File: config.mk
export PLATFORM = ihp-sg13g2
export DESIGN_NAME = some_logic_core_flat
export DESIGN_NICKNAME = d
export VERILOG_FILES = /design/src/rtl/some_logic_pkg.sv /design/src/rtl/some_logic_if.sv /design/src/rtl/some_logic_popcount.sv /design/src/rtl/some_logic_core.sv /design/src/flat_wrapper.sv
export SDC_FILE = /design/constraint.sdc
export NUM_CORES = 1
export LEC_CHECK = 0
export ABC_AREA = 1
export BUFFER_PORTS_ARGS = -buffer_cell sg13g2_buf_2
export CAP_MARGIN = 20
export CORE_AREA = 35 35 98 101
export CTS_CLUSTER_SIZE = 6
export DETAILED_ROUTE_END_ITERATION = 8
export DIE_AREA = 0 0 133 136
export GPL_TIMING_DRIVEN = 0
export HOLD_SLACK_MARGIN = 0.1
export PLACE_DENSITY = 0.3
export SYNTH_ARGS = -nofsm -noshare
export SYNTH_HDL_FRONTEND = slang
export SYNTH_SLANG_ARGS = --single-unit
export TNS_END_PERCENT = 20
File: constraint.sdc
create_clock -name clk -period 1.1 [get_ports clk]
set_input_delay 0.055 -clock clk [delete_from_list [all_inputs] [get_ports clk]]
set_output_delay 0.055 -clock clk [all_outputs]
set_load 0.005 [all_outputs]
File: src/rtl/some_logic_pkg.sv
// Shared definitions for the bitwise logic unit: op encoding, the Boolean
// evaluation function and a parity helper, usable by both RTL and scoreboards.
package some_logic_pkg;

  localparam int MAX_W = 64;

  typedef enum logic [2:0] {
    OP_AND  = 3'd0,
    OP_OR   = 3'd1,
    OP_XOR  = 3'd2,
    OP_NAND = 3'd3,
    OP_NOR  = 3'd4,
    OP_XNOR = 3'd5,
    OP_ANDN = 3'd6,
    OP_PASS = 3'd7
  } logic_op_e;

  // Evaluated at full width; callers keep the low WIDTH bits.
  function automatic logic [MAX_W-1:0] logic_eval(input logic_op_e op,
                                                  input logic [MAX_W-1:0] a,
                                                  input logic [MAX_W-1:0] b);
    logic [MAX_W-1:0] r;
    case (op)
      OP_AND:  r = a & b;
      OP_OR:   r = a | b;
      OP_XOR:  r = a ^ b;
      OP_NAND: r = ~(a & b);
      OP_NOR:  r = ~(a | b);
      OP_XNOR: r = ~(a ^ b);
      OP_ANDN: r = a & ~b;
      OP_PASS: r = a;
      default: r = a & b;
    endcase
    return r;
  endfunction

  function automatic logic parity_of(input logic [MAX_W-1:0] v);
    return ^v;
  endfunction

endpackage

File: src/rtl/some_logic_if.sv
// Operand/result bundle for some_logic_core; the producer side uses master,
// the logic unit uses slave.
interface some_logic_if #(
  parameter int WIDTH = 1,
  localparam int CNT_W = $clog2(WIDTH + 1)
);

  logic [WIDTH-1:0] a;
  logic [WIDTH-1:0] b;
  logic [2:0]       op;
  logic             in_valid;
  logic [WIDTH-1:0] c;
  logic             out_valid;
  logic             zero;
  logic             parity;
  logic [CNT_W-1:0] ones;

  modport master (
    output a, b, op, in_valid,
    input  c, out_valid, zero, parity, ones
  );

  modport slave (
    input  a, b, op, in_valid,
    output c, out_valid, zero, parity, ones
  );

endinterface

File: src/rtl/some_logic_popcount.sv
// Combinational population count of a WIDTH-bit vector.
module some_logic_popcount #(
  parameter int WIDTH = 1,
  localparam int CNT_W = $clog2(WIDTH + 1)
) (
  input  logic [WIDTH-1:0] vec,
  output logic [CNT_W-1:0] cnt
);

  // Sum of set bits; accumulator width already covers the all-ones case.
  always_comb begin
    cnt = '0;
    for (int i = 0; i < WIDTH; i++) begin
      cnt = cnt + CNT_W'(vec[i]);
    end
  end

endmodule

File: src/rtl/some_logic_core.sv
// Registered two-operand bitwise logic unit with zero/parity/ones flags.
// Results and flags load together on in_valid and otherwise hold.
module some_logic_core
  import some_logic_pkg::*;
#(
  parameter int WIDTH = 1,
  localparam int CNT_W = $clog2(WIDTH + 1)
) (
  input logic         clk,
  input logic         rst_n,
  some_logic_if.slave bus
);

  logic [MAX_W-1:0] eval_s;
  logic [WIDTH-1:0] result_s;
  logic [CNT_W-1:0] ones_s;

  logic [WIDTH-1:0] c_r;
  logic             valid_r;
  logic             zero_r;
  logic             parity_r;
  logic [CNT_W-1:0] ones_r;

  // Op mux: full-width evaluation, truncated to the operand width.
  always_comb begin
    eval_s   = logic_eval(logic_op_e'(bus.op), MAX_W'(bus.a), MAX_W'(bus.b));
    result_s = eval_s[WIDTH-1:0];
  end

  some_logic_popcount #(.WIDTH(WIDTH)) u_popcount (
    .vec (result_s),
    .cnt (ones_s)
  );

  // Flags derive from the incoming result so they always match the loaded c.
  always_ff @(posedge clk or negedge rst_n) begin
    if (!rst_n) begin
      c_r      <= '0;
      valid_r  <= 1'b0;
      zero_r   <= 1'b1;
      parity_r <= 1'b0;
      ones_r   <= '0;
    end else begin
      valid_r <= bus.in_valid;
      if (bus.in_valid) begin
        c_r      <= result_s;
        zero_r   <= ~|result_s;
        parity_r <= parity_of(MAX_W'(result_s));
        ones_r   <= ones_s;
      end else begin
        c_r      <= c_r;
        zero_r   <= zero_r;
        parity_r <= parity_r;
        ones_r   <= ones_r;
      end
    end
  end

  assign bus.c         = c_r;
  assign bus.out_valid = valid_r;
  assign bus.zero      = zero_r;
  assign bus.parity    = parity_r;
  assign bus.ones      = ones_r;

endmodule

File: src/flat_wrapper.sv
// flat-port wrapper written by rule: the top's interface ports become plain ports
module some_logic_core_flat import some_logic_pkg::*;
#(
  parameter int WIDTH = 1,
  localparam int CNT_W = $clog2(WIDTH + 1)
)
  (clk, rst_n, bus_a, bus_b, bus_op, bus_in_valid, bus_c, bus_out_valid, bus_zero, bus_parity, bus_ones);
  some_logic_if #(.WIDTH(WIDTH)) bus_i ();
  input logic clk;
  input logic rst_n;
  input wire logic [$bits(bus_i.a)-1:0] bus_a;
  input wire logic [$bits(bus_i.b)-1:0] bus_b;
  input wire logic [$bits(bus_i.op)-1:0] bus_op;
  input wire logic [$bits(bus_i.in_valid)-1:0] bus_in_valid;
  output wire logic [$bits(bus_i.c)-1:0] bus_c;
  output wire logic [$bits(bus_i.out_valid)-1:0] bus_out_valid;
  output wire logic [$bits(bus_i.zero)-1:0] bus_zero;
  output wire logic [$bits(bus_i.parity)-1:0] bus_parity;
  output wire logic [$bits(bus_i.ones)-1:0] bus_ones;
  assign bus_i.a = bus_a;
  assign bus_i.b = bus_b;
  assign bus_i.op = bus_op;
  assign bus_i.in_valid = bus_in_valid;
  assign bus_c = bus_i.c;
  assign bus_out_valid = bus_i.out_valid;
  assign bus_zero = bus_i.zero;
  assign bus_parity = bus_i.parity;
  assign bus_ones = bus_i.ones;
  some_logic_core #(.WIDTH(WIDTH)) u_core (.clk(clk), .rst_n(rst_n), .bus(bus_i));
endmodule
* Yosys cells after proc, flatten, opt, wreduce, memory -nomap -nowiden
Cells that the tools add are included.
Cells by class: eq/ne operators 7, muxes and demuxes 1, bitwise gates (word level) 8, reduce and logical (&&, ||, !) cells 3
Operators by type and width (number):
- $reduce_xor 64->1 | 1
- $eq 3x3->1 const B | 4
- $pmux 1 s8 | 1
- $eq 3x2->1 const B | 2
- $not 1->1 | 4
- $eq 3x1->1 const B | 1
- $logic_not 3->1 | 1
- $and 1x1->1 | 2
- $logic_not 1->1 | 1
- $or 1x1->1 | 1
- $xor 1x1->1 | 1
Word-level totals: flip-flop bits (word level) 4, word-level logic and storage cells 23, bits of input ports 8, output and inout bits 5

* Depth between registers and ports, before layout
Gate-level depths: netlist of run 1.
depth after elaboration 4, mapped depth 8, depth with buffers taken out 8

* Hierarchy
A second synthesis of run 1 with hierarchy kept.
Second synthesis, totals: cells, all modules 32, area, all modules 430.0 µm²
Modules (own cells, without submodules):
- some_logic_core | area each 422.8 µm², instances 1, cells an instance 31, sequential area each 196.0 µm²
- some_logic_popcount | area each 7.3 µm², instances 1, cells an instance 1, sequential area each 0.0 µm²

* Worst setup path before layout of run 1
OpenSTA, ideal clock, no wires.
path type input port to flip-flop, start input bus_op[1], end register u_core.parity_r, in the netlist u_core.bus.parity, data required time 0.981 ns, data arrival time 0.348 ns, library setup time 0.119 ns, setup slack 0.633 ns, path buffers 0, cell stages on the path 8, path through nor2_2 -> nand2_1 -> nand2_1 -> inv_1 -> nand2_2 -> nand2_2 -> nand2_2 -> nand2_1
On the way: cells in the longest elaborated chain, start to end 3, elaborated cells on any way between the ends 10, classes of those cells eq/ne (7); mux (1); reduce/logical (2)
RTL lines:
- start, declared | line flat_wrapper.sv:13 | input wire logic [$bits(bus_i.op)-1:0] bus_op;
- $eq 3x3->1, or another cell as far along | line some_logic_pkg.sv:23 | case (op)
- $pmux 1 s8 * | line some_logic_pkg.sv:23
- $reduce_xor 64->1 * | line some_logic_pkg.sv:38 | return ^v;
- end signal, assigned | line some_logic_core.sv:48 | parity_r <= parity_of(MAX_W'(result_s));
- end signal, assigned | line some_logic_core.sv:53 | parity_r <= parity_r;
- end, declared | line some_logic_core.sv:21 | logic parity_r;
Mark *: on every way between the ends. The rest lies on a longest branch, timed or not. A chain may end at the register's enable or synchronous reset.

==> parameters.txt, run 1 <==
Parameter                              Value

Clock tree
  Number of sinks on the clock net    3
  Number of gates resized after CTS    0
  Setup fix buffers added after clock tree synthesis    0
  Clock tree buffer depth    2
  CTS H-tree lvls    1
  Skew-Pair Late Insertion Delay    0.13 ns
  Clock root cell    buf_2
  TritonCTS clock tree    done
  Clock-pin slew on the worst setup and hold paths    0.03 ns
  Cts hold-fix bufs    1
  Total clock buffers created by CTS    3

Setup path
  Worst setup SP type    primary input
  Crit path arrival time    0.62 ns
  Kind of critical path    in2reg
  Slack of the worst reg-to-reg path    0.68 ns
  Crit Path Max Fanout    3
  Startpoint of the worst register-to-register path    u_core.bus.parity$_DFFE_PN0P_
  End of the worst register-to-register path    u_core.bus.parity$_DFFE_PN0P_
  Capturing element type of the critical path    register
  Required time at the worst-slack endpoint    1.12 ns
  Number of cells traversed by the worst register-to-register path    2

Pwr
  VDD IR max    0.860 mV
  Leakage power figure    204 nW
  Share of total power in the clock network    0.291
  Internal power    245 uW
  Switching share of total power    0.210
  Switching power total    65.3 uW
  Reg power frac    0.526
  Combinational share of power    0.182
  Power density normalized to cell area    592 nW/um2

Place
  Detail Placement HPWL    929 um
  Weighted congestion at the end of routability-driven global placement    0.505
  Count of buffers inserted at the top-level ports    12

STA
  Highest Clock Rate    1660 MHz
  Number of failing setup endpoints in the final timing report    0
  Least-Margin Pin Slew    0.0772 ns
  Final worst hold slack    0.103 ns
  Final Cycle Share    0.548
  Max-fanout violation count    0
  Setup repair after global routing missed its margin    false
  Hold Violations, Final    0
  Setup Skew    0 ns
  Setup TNS    0 ns
  Total count of max-transition violations in the final report    0
  Worst-case headroom to the max-slew limit    0.969
  Shortest period the worst path allows    0.603 ns

Route
  Remaining design rule violation count    0
  Wire per inst    22.1 um
  Final Routed Wirelength    1060 um
  Vias    209
  Final antenna-violating net count    0
  Detailed-router iteration count before antenna repair    1
  Number of design-rule violations left by the first detailed-router iteration    0
  Detailed-route vias per instance    4.35

Final layout
  Post-synthesis to final-layout area growth    43.1%
  Antenna diode instance count    0
  Total number of nets in the final design    57
  Fraction of layout cells with a size suffix above 1    0.458

GRT
  Pin count of the biggest net entering global routing    5
  First-pass GRT wire length    1530 um
  Vias in the first global route    223
  Grt total ovfl    0
  Initial antenna violation count    0
  GRT Util Overall    0.00908

Floorplan
  Height of the die    136 um
  Chip Width    133 um
  Starting density of the core    0.0964
  Core region area    3800 um2
  Standard-cell row count    16
  Die Footprint    18100 um2
  Number of tap instances    0
  Boundary pin count    13

Synthesis
  Compound-Gate Fraction of Synth Area    0
  Share of cell area taken by muxes after synthesis    0
  Xor and xnor area share after synthesis    0
  Syn_area_per_cell    11.8 um2
  Dominant combinational cell family by area after synthesis    simple AND/OR/NAND/NOR gates
  Number of storage elements in the synthesis netlist    3
  Fraction of the mapped netlist area in simple logic gates    0.465
  Post-Syn Nets    39
  Sequential fraction of the synthesis area    0.401
  Number of warnings issued by yosys    1
  Count of distinct cell types in the synthesized netlist    8
  Post-synthesis instance area    367 um2
  Syn Inst Count    31

Flow run
  Number of max-cap violations    0

Worst hold path
  Class of the tightest hold or removal check    in2async

Outcome
  Result of the run    finished, final reports clean
metrics by stage:
stage          cell area (um2)  power [mW]  worst slack [ns]   util  std cells
5_1_grt                    524       0.328             0.466  0.138         48
3_3_place_gp               475       0.222             0.502  0.125         43
2_1_floorplan              367       0.187             0.633      -         31
4_1_cts                    524       0.316             0.496  0.138         48
6_report                   524       0.310             0.497  0.138         48
3_5_place_dp               475       0.221             0.512  0.125         43
power groups by stage:
stage / Combinational [mW] / Clock [mW] / Sequential, mW
3_3_place_gp: 0.0575 / 0 / 0.164
2_1_floorplan: 0.0234 / 0 / 0.163
5_1_grt: 0.0652 / 0.0988 / 0.164
3_5_place_dp: 0.0570 / 0 / 0.164
4_1_cts: 0.0594 / 0.0931 / 0.163
6_report: 0.0566 / 0.0904 / 0.163
placed cells by master (no fill, tap or decap):
master and instances:
inv_1 6, nand2_1 12, inv_2 1, nand3_1 2, buf_2 15, nand2_2 5
buf_1 2, dfrbpq_1 3, nor2_2 1, dlygate4sd3_1 1
sequential cells by signal, summed over array words and instances (netlist names):
name,cells
u_core.bus.out_valid,1
u_core.bus.parity,1
u_core.bus.zero,1
metal layers:
layer / vias up / routed length, um / GRT usage
Metal5: - / 0 / 0
Metal1: 124 / - / -
Metal4: 0 / 0 / 0
Metal2: 85 / 451 / 0.0175
Metal3: 0 / 610 / 0.0186
critical path: stages:
cell and delay, ns:
dlygate4sd3_1 0.36, buf_2 0.09, inv_1 0.04, nand2_1 0.05, nand2_1 0.04
cell usage after synthesis:
cell,n,area (um2)
buf_1,2,14.5
dfrbpq_1,3,147
inv_1,5,27.2
inv_2,1,7.26
nand2_1,12,87.1
nand2_2,5,54.4
nand3_1,2,18.1
nor2_2,1,10.9
cell families after synthesis:
kind of cell,after synthesis
buffers and inverters,8
flip-flops,3
AND/OR/NAND/NOR,20
worst max path at each step:
stage	start	endpoint	slack, ns	cells after the start
after global routing	bus_in_valid	u_core.bus.parity$_DFFE_PN0P_	0.47	5
after floorplan	bus_op[1]	u_core.bus.parity$_DFFE_PN0P_	0.63	8
after CTS	bus_in_valid	u_core.bus.parity$_DFFE_PN0P_	0.50	5
final	bus_in_valid	u_core.bus.parity$_DFFE_PN0P_	0.50	5
after detailed placement	bus_b	u_core.bus.parity$_DFFE_PN0P_	0.51	9
after global placement	bus_op[1]	u_core.bus.zero$_DFFE_PN1P_	0.50	9
area by class of cell:
class | instances | area [um2]
plain buffers | 2 | 14.5
clock buffers | 3 | 27.2
clock inverters | 1 | 5.44
fillers | 299 | 3280
inverters | 6 | 34.5
multi-input cells | 20 | 171
flip-flops and latches | 3 | 147
repair buffers | 13 | 125
Note: power is estimated with default switching activity, not from simulation.
==> inputs of run 2 (changes only) <==
clock period = 0.8 ns   (was 1.1 ns; I/O delays follow)
==> run 2 against run 1 <==
  * Global-route usage unchanged
  * Core utilization up 0.43 points
  * Flip-flop and latch count did not move
  * Final cell count is 2.1% higher
  * First-iteration DRC count rose by 3
==> parameters.txt, run 2 (same netlist as run 1, synthesis figures left out) <==
Parameter                              Value

Floorplan
  Number of tap instances    0 (unchanged)
  Chip Width    133 um (unchanged)
  Standard-cell row count    16 (unchanged)
  Die Footprint    18100 um2 (unchanged)
  Starting density of the core    0.0964 (unchanged)
  Boundary pin count    13 (unchanged)
  Height of the die    136 um (unchanged)
  Core region area    3800 um2 (unchanged)

Clock tree
  Clock root cell    buf_2
  CTS H-tree lvls    1 (unchanged)
  Clock tree buffer depth    2 (unchanged)
  Total clock buffers created by CTS    3 (unchanged)
  Skew-Pair Late Insertion Delay    0.13 ns (about the same)
  Cts hold-fix bufs    2 (+1)
  TritonCTS clock tree    done
  Setup fix buffers added after clock tree synthesis    0 (unchanged)
  Number of gates resized after CTS    0 (unchanged)
  Clock-pin slew on the worst setup and hold paths    0.03 ns (about the same)
  Number of sinks on the clock net    3 (unchanged)

STA
  Setup TNS    0 ns (unchanged)
  Highest Clock Rate    1700 MHz
  Least-Margin Pin Slew    0.0758 ns (-0.00144 ns)
  Final Cycle Share    0.737
  Hold Violations, Final    0 (unchanged)
  Setup repair after global routing missed its margin    false
  Number of failing setup endpoints in the final timing report    0 (unchanged)
  Max-fanout violation count    0 (unchanged)
  Total count of max-transition violations in the final report    0 (unchanged)
  Worst-case headroom to the max-slew limit    0.970 (about the same)
  Setup Skew    0 ns (unchanged)
  Shortest period the worst path allows    0.589 ns

Final layout
  Most used cells in the layout excluding fill and tap cells    15 x buf_2, 12 x nand2_1, 6 x inv_1, 5 x nand2_2, 3 x dfrbpq_1
  Non-filler cells, final    49 (+2.1%)
  Post-synthesis to final-layout area growth    47.5%
  Most common cell after layout, fill and taps aside    buf_2
  Final standard cell area without fillers    541 um2 (+3.1%)
  Fraction of layout cells with a size suffix above 1    0.449 (-0.00935)
  Layout Utilization    0.142 (+0.00429)
  Antenna diode instance count    0 (unchanged)
  Total number of nets in the final design    58 (+1.8%)

Route
  Wire per inst    21.8 um (-1.6%)
  Vias    210 (+0.48%)
  Number of design-rule violations left by the first detailed-router iteration    3 (+3)
  Final Routed Wirelength    1070 um (+0.47%)
  Detailed-router iteration count before antenna repair    2 (+1)
  Detailed-route vias per instance    4.29 (-1.6%)
  Remaining design rule violation count    0 (unchanged)
  Final antenna-violating net count    0 (unchanged)

Place
  Count of buffers inserted at the top-level ports    12 (unchanged)
  Number of cells after detailed placement    43 (unchanged)
  Weighted congestion at the end of routability-driven global placement    0.505 (unchanged)
  Placed Instance Area    475 um2 (unchanged)
  Detail Placement HPWL    929 um (unchanged)

Setup path
  Kind of critical path    in2reg
  Capturing element type of the critical path    register
  Crit path arrival time    0.61 ns (about the same)
  Required time at the worst-slack endpoint    0.82 ns (-0.30 ns)
  Worst setup SP type    primary input
  Crit Path Max Fanout    3 (unchanged)

GRT
  Pin count of the biggest net entering global routing    5 (unchanged)
  Grt total ovfl    0 (unchanged)
  Initial antenna violation count    0 (unchanged)
  First-pass GRT wire length    1530 um (+0.46%)
  Vias in the first global route    229 (+2.7%)
  GRT Util Overall    0.00908 (unchanged)

Pwr
  Leakage power figure    204 nW (-0.39%)
  Switching power total    90.4 uW (+39%)
  Power density normalized to cell area    795 nW/um2 (+34%)
  VDD IR max    1.18 mV (+37%)
  Switching share of total power    0.210 (about the same)
  Share of total power in the clock network    0.289 (-0.002)
  Combinational share of power    0.189 (+0.007)
  Internal power    339 uW (+39%)
  Reg power frac    0.522 (-0.004)

Flow run
  Number of max-cap violations    0 (unchanged)

Outcome
  Result of the run    finished, final reports clean

Worst hold path
  Class of the tightest hold or removal check    in2reg
-- run 2: final cells by class --
cell class / count / area [um2]
repair buffers: 14 / 142
clock buffers: 3 / 27.2
plain buffers: 2 / 14.5
fillers: 299 / 3260
inverters: 6 / 34.5
multi-input cells: 20 / 171
clock inverters: 1 / 5.44
flip-flops and latches: 3 / 147
-- run 2: worst max-delay path, stage by stage --
cell and delay [ns]:
dlygate4sd3_1 0.36, buf_2 0.09, inv_1 0.04, nand2_1 0.05, nand2_1 0.03
-- run 2: layer usage --
layer | routed length [um] | track usage
Metal4 | 0 | 0
Metal2 | 446 | 0.0175
Metal3 | 620 | 0.0186
Metal5 | 0 | 0
-- run 2: power by group through the flow --
| stage | Clock (mW) | Sequential, mW | Combinational [mW] |
|---|---|---|---|
| floorplan | 0 | 0.225 | 0.0322 |
| global placement | 0 | 0.226 | 0.0791 |
| detailed placement | 0 | 0.226 | 0.0783 |
| CTS | 0.128 | 0.224 | 0.0846 |
| global route | 0.136 | 0.226 | 0.0927 |
| finish | 0.124 | 0.224 | 0.0812 |
-- run 2: final timing paths --
path                                                    start                              to  slack (ns)  depth (start not counted)
max in group asynchronous                               rst_n     u_core.bus.zero$_DFFE_PN1P_        0.32                          2
min in group asynchronous                               rst_n  u_core.bus.out_valid$_DFF_PN0_        0.45                          2
worst max register to register  u_core.bus.parity$_DFFE_PN0P_   u_core.bus.parity$_DFFE_PN0P_        0.38                          2
worst min-delay path                                bus_op[2]   u_core.bus.parity$_DFFE_PN0P_        0.17                          5
worst max-delay path                             bus_in_valid     u_core.bus.zero$_DFFE_PN1P_        0.21                          5
worst min register to register    u_core.bus.zero$_DFFE_PN1P_     u_core.bus.zero$_DFFE_PN1P_        0.29                          2
-- run 2: stage by stage --
| step | worst slack, ns | hold slack [ns] | power, mW |
|---|---|---|---|
| 2_1_floorplan | 0.348 | 0.0722 | 0.257 |
| 3_3_place_gp | 0.217 | 0.154 | 0.305 |
| 3_5_place_dp | 0.227 | 0.154 | 0.304 |
| 4_1_cts | 0.211 | 0.166 | 0.437 |
| 5_1_grt | 0.181 | 0.189 | 0.454 |
| 6_report | 0.211 | 0.168 | 0.430 |
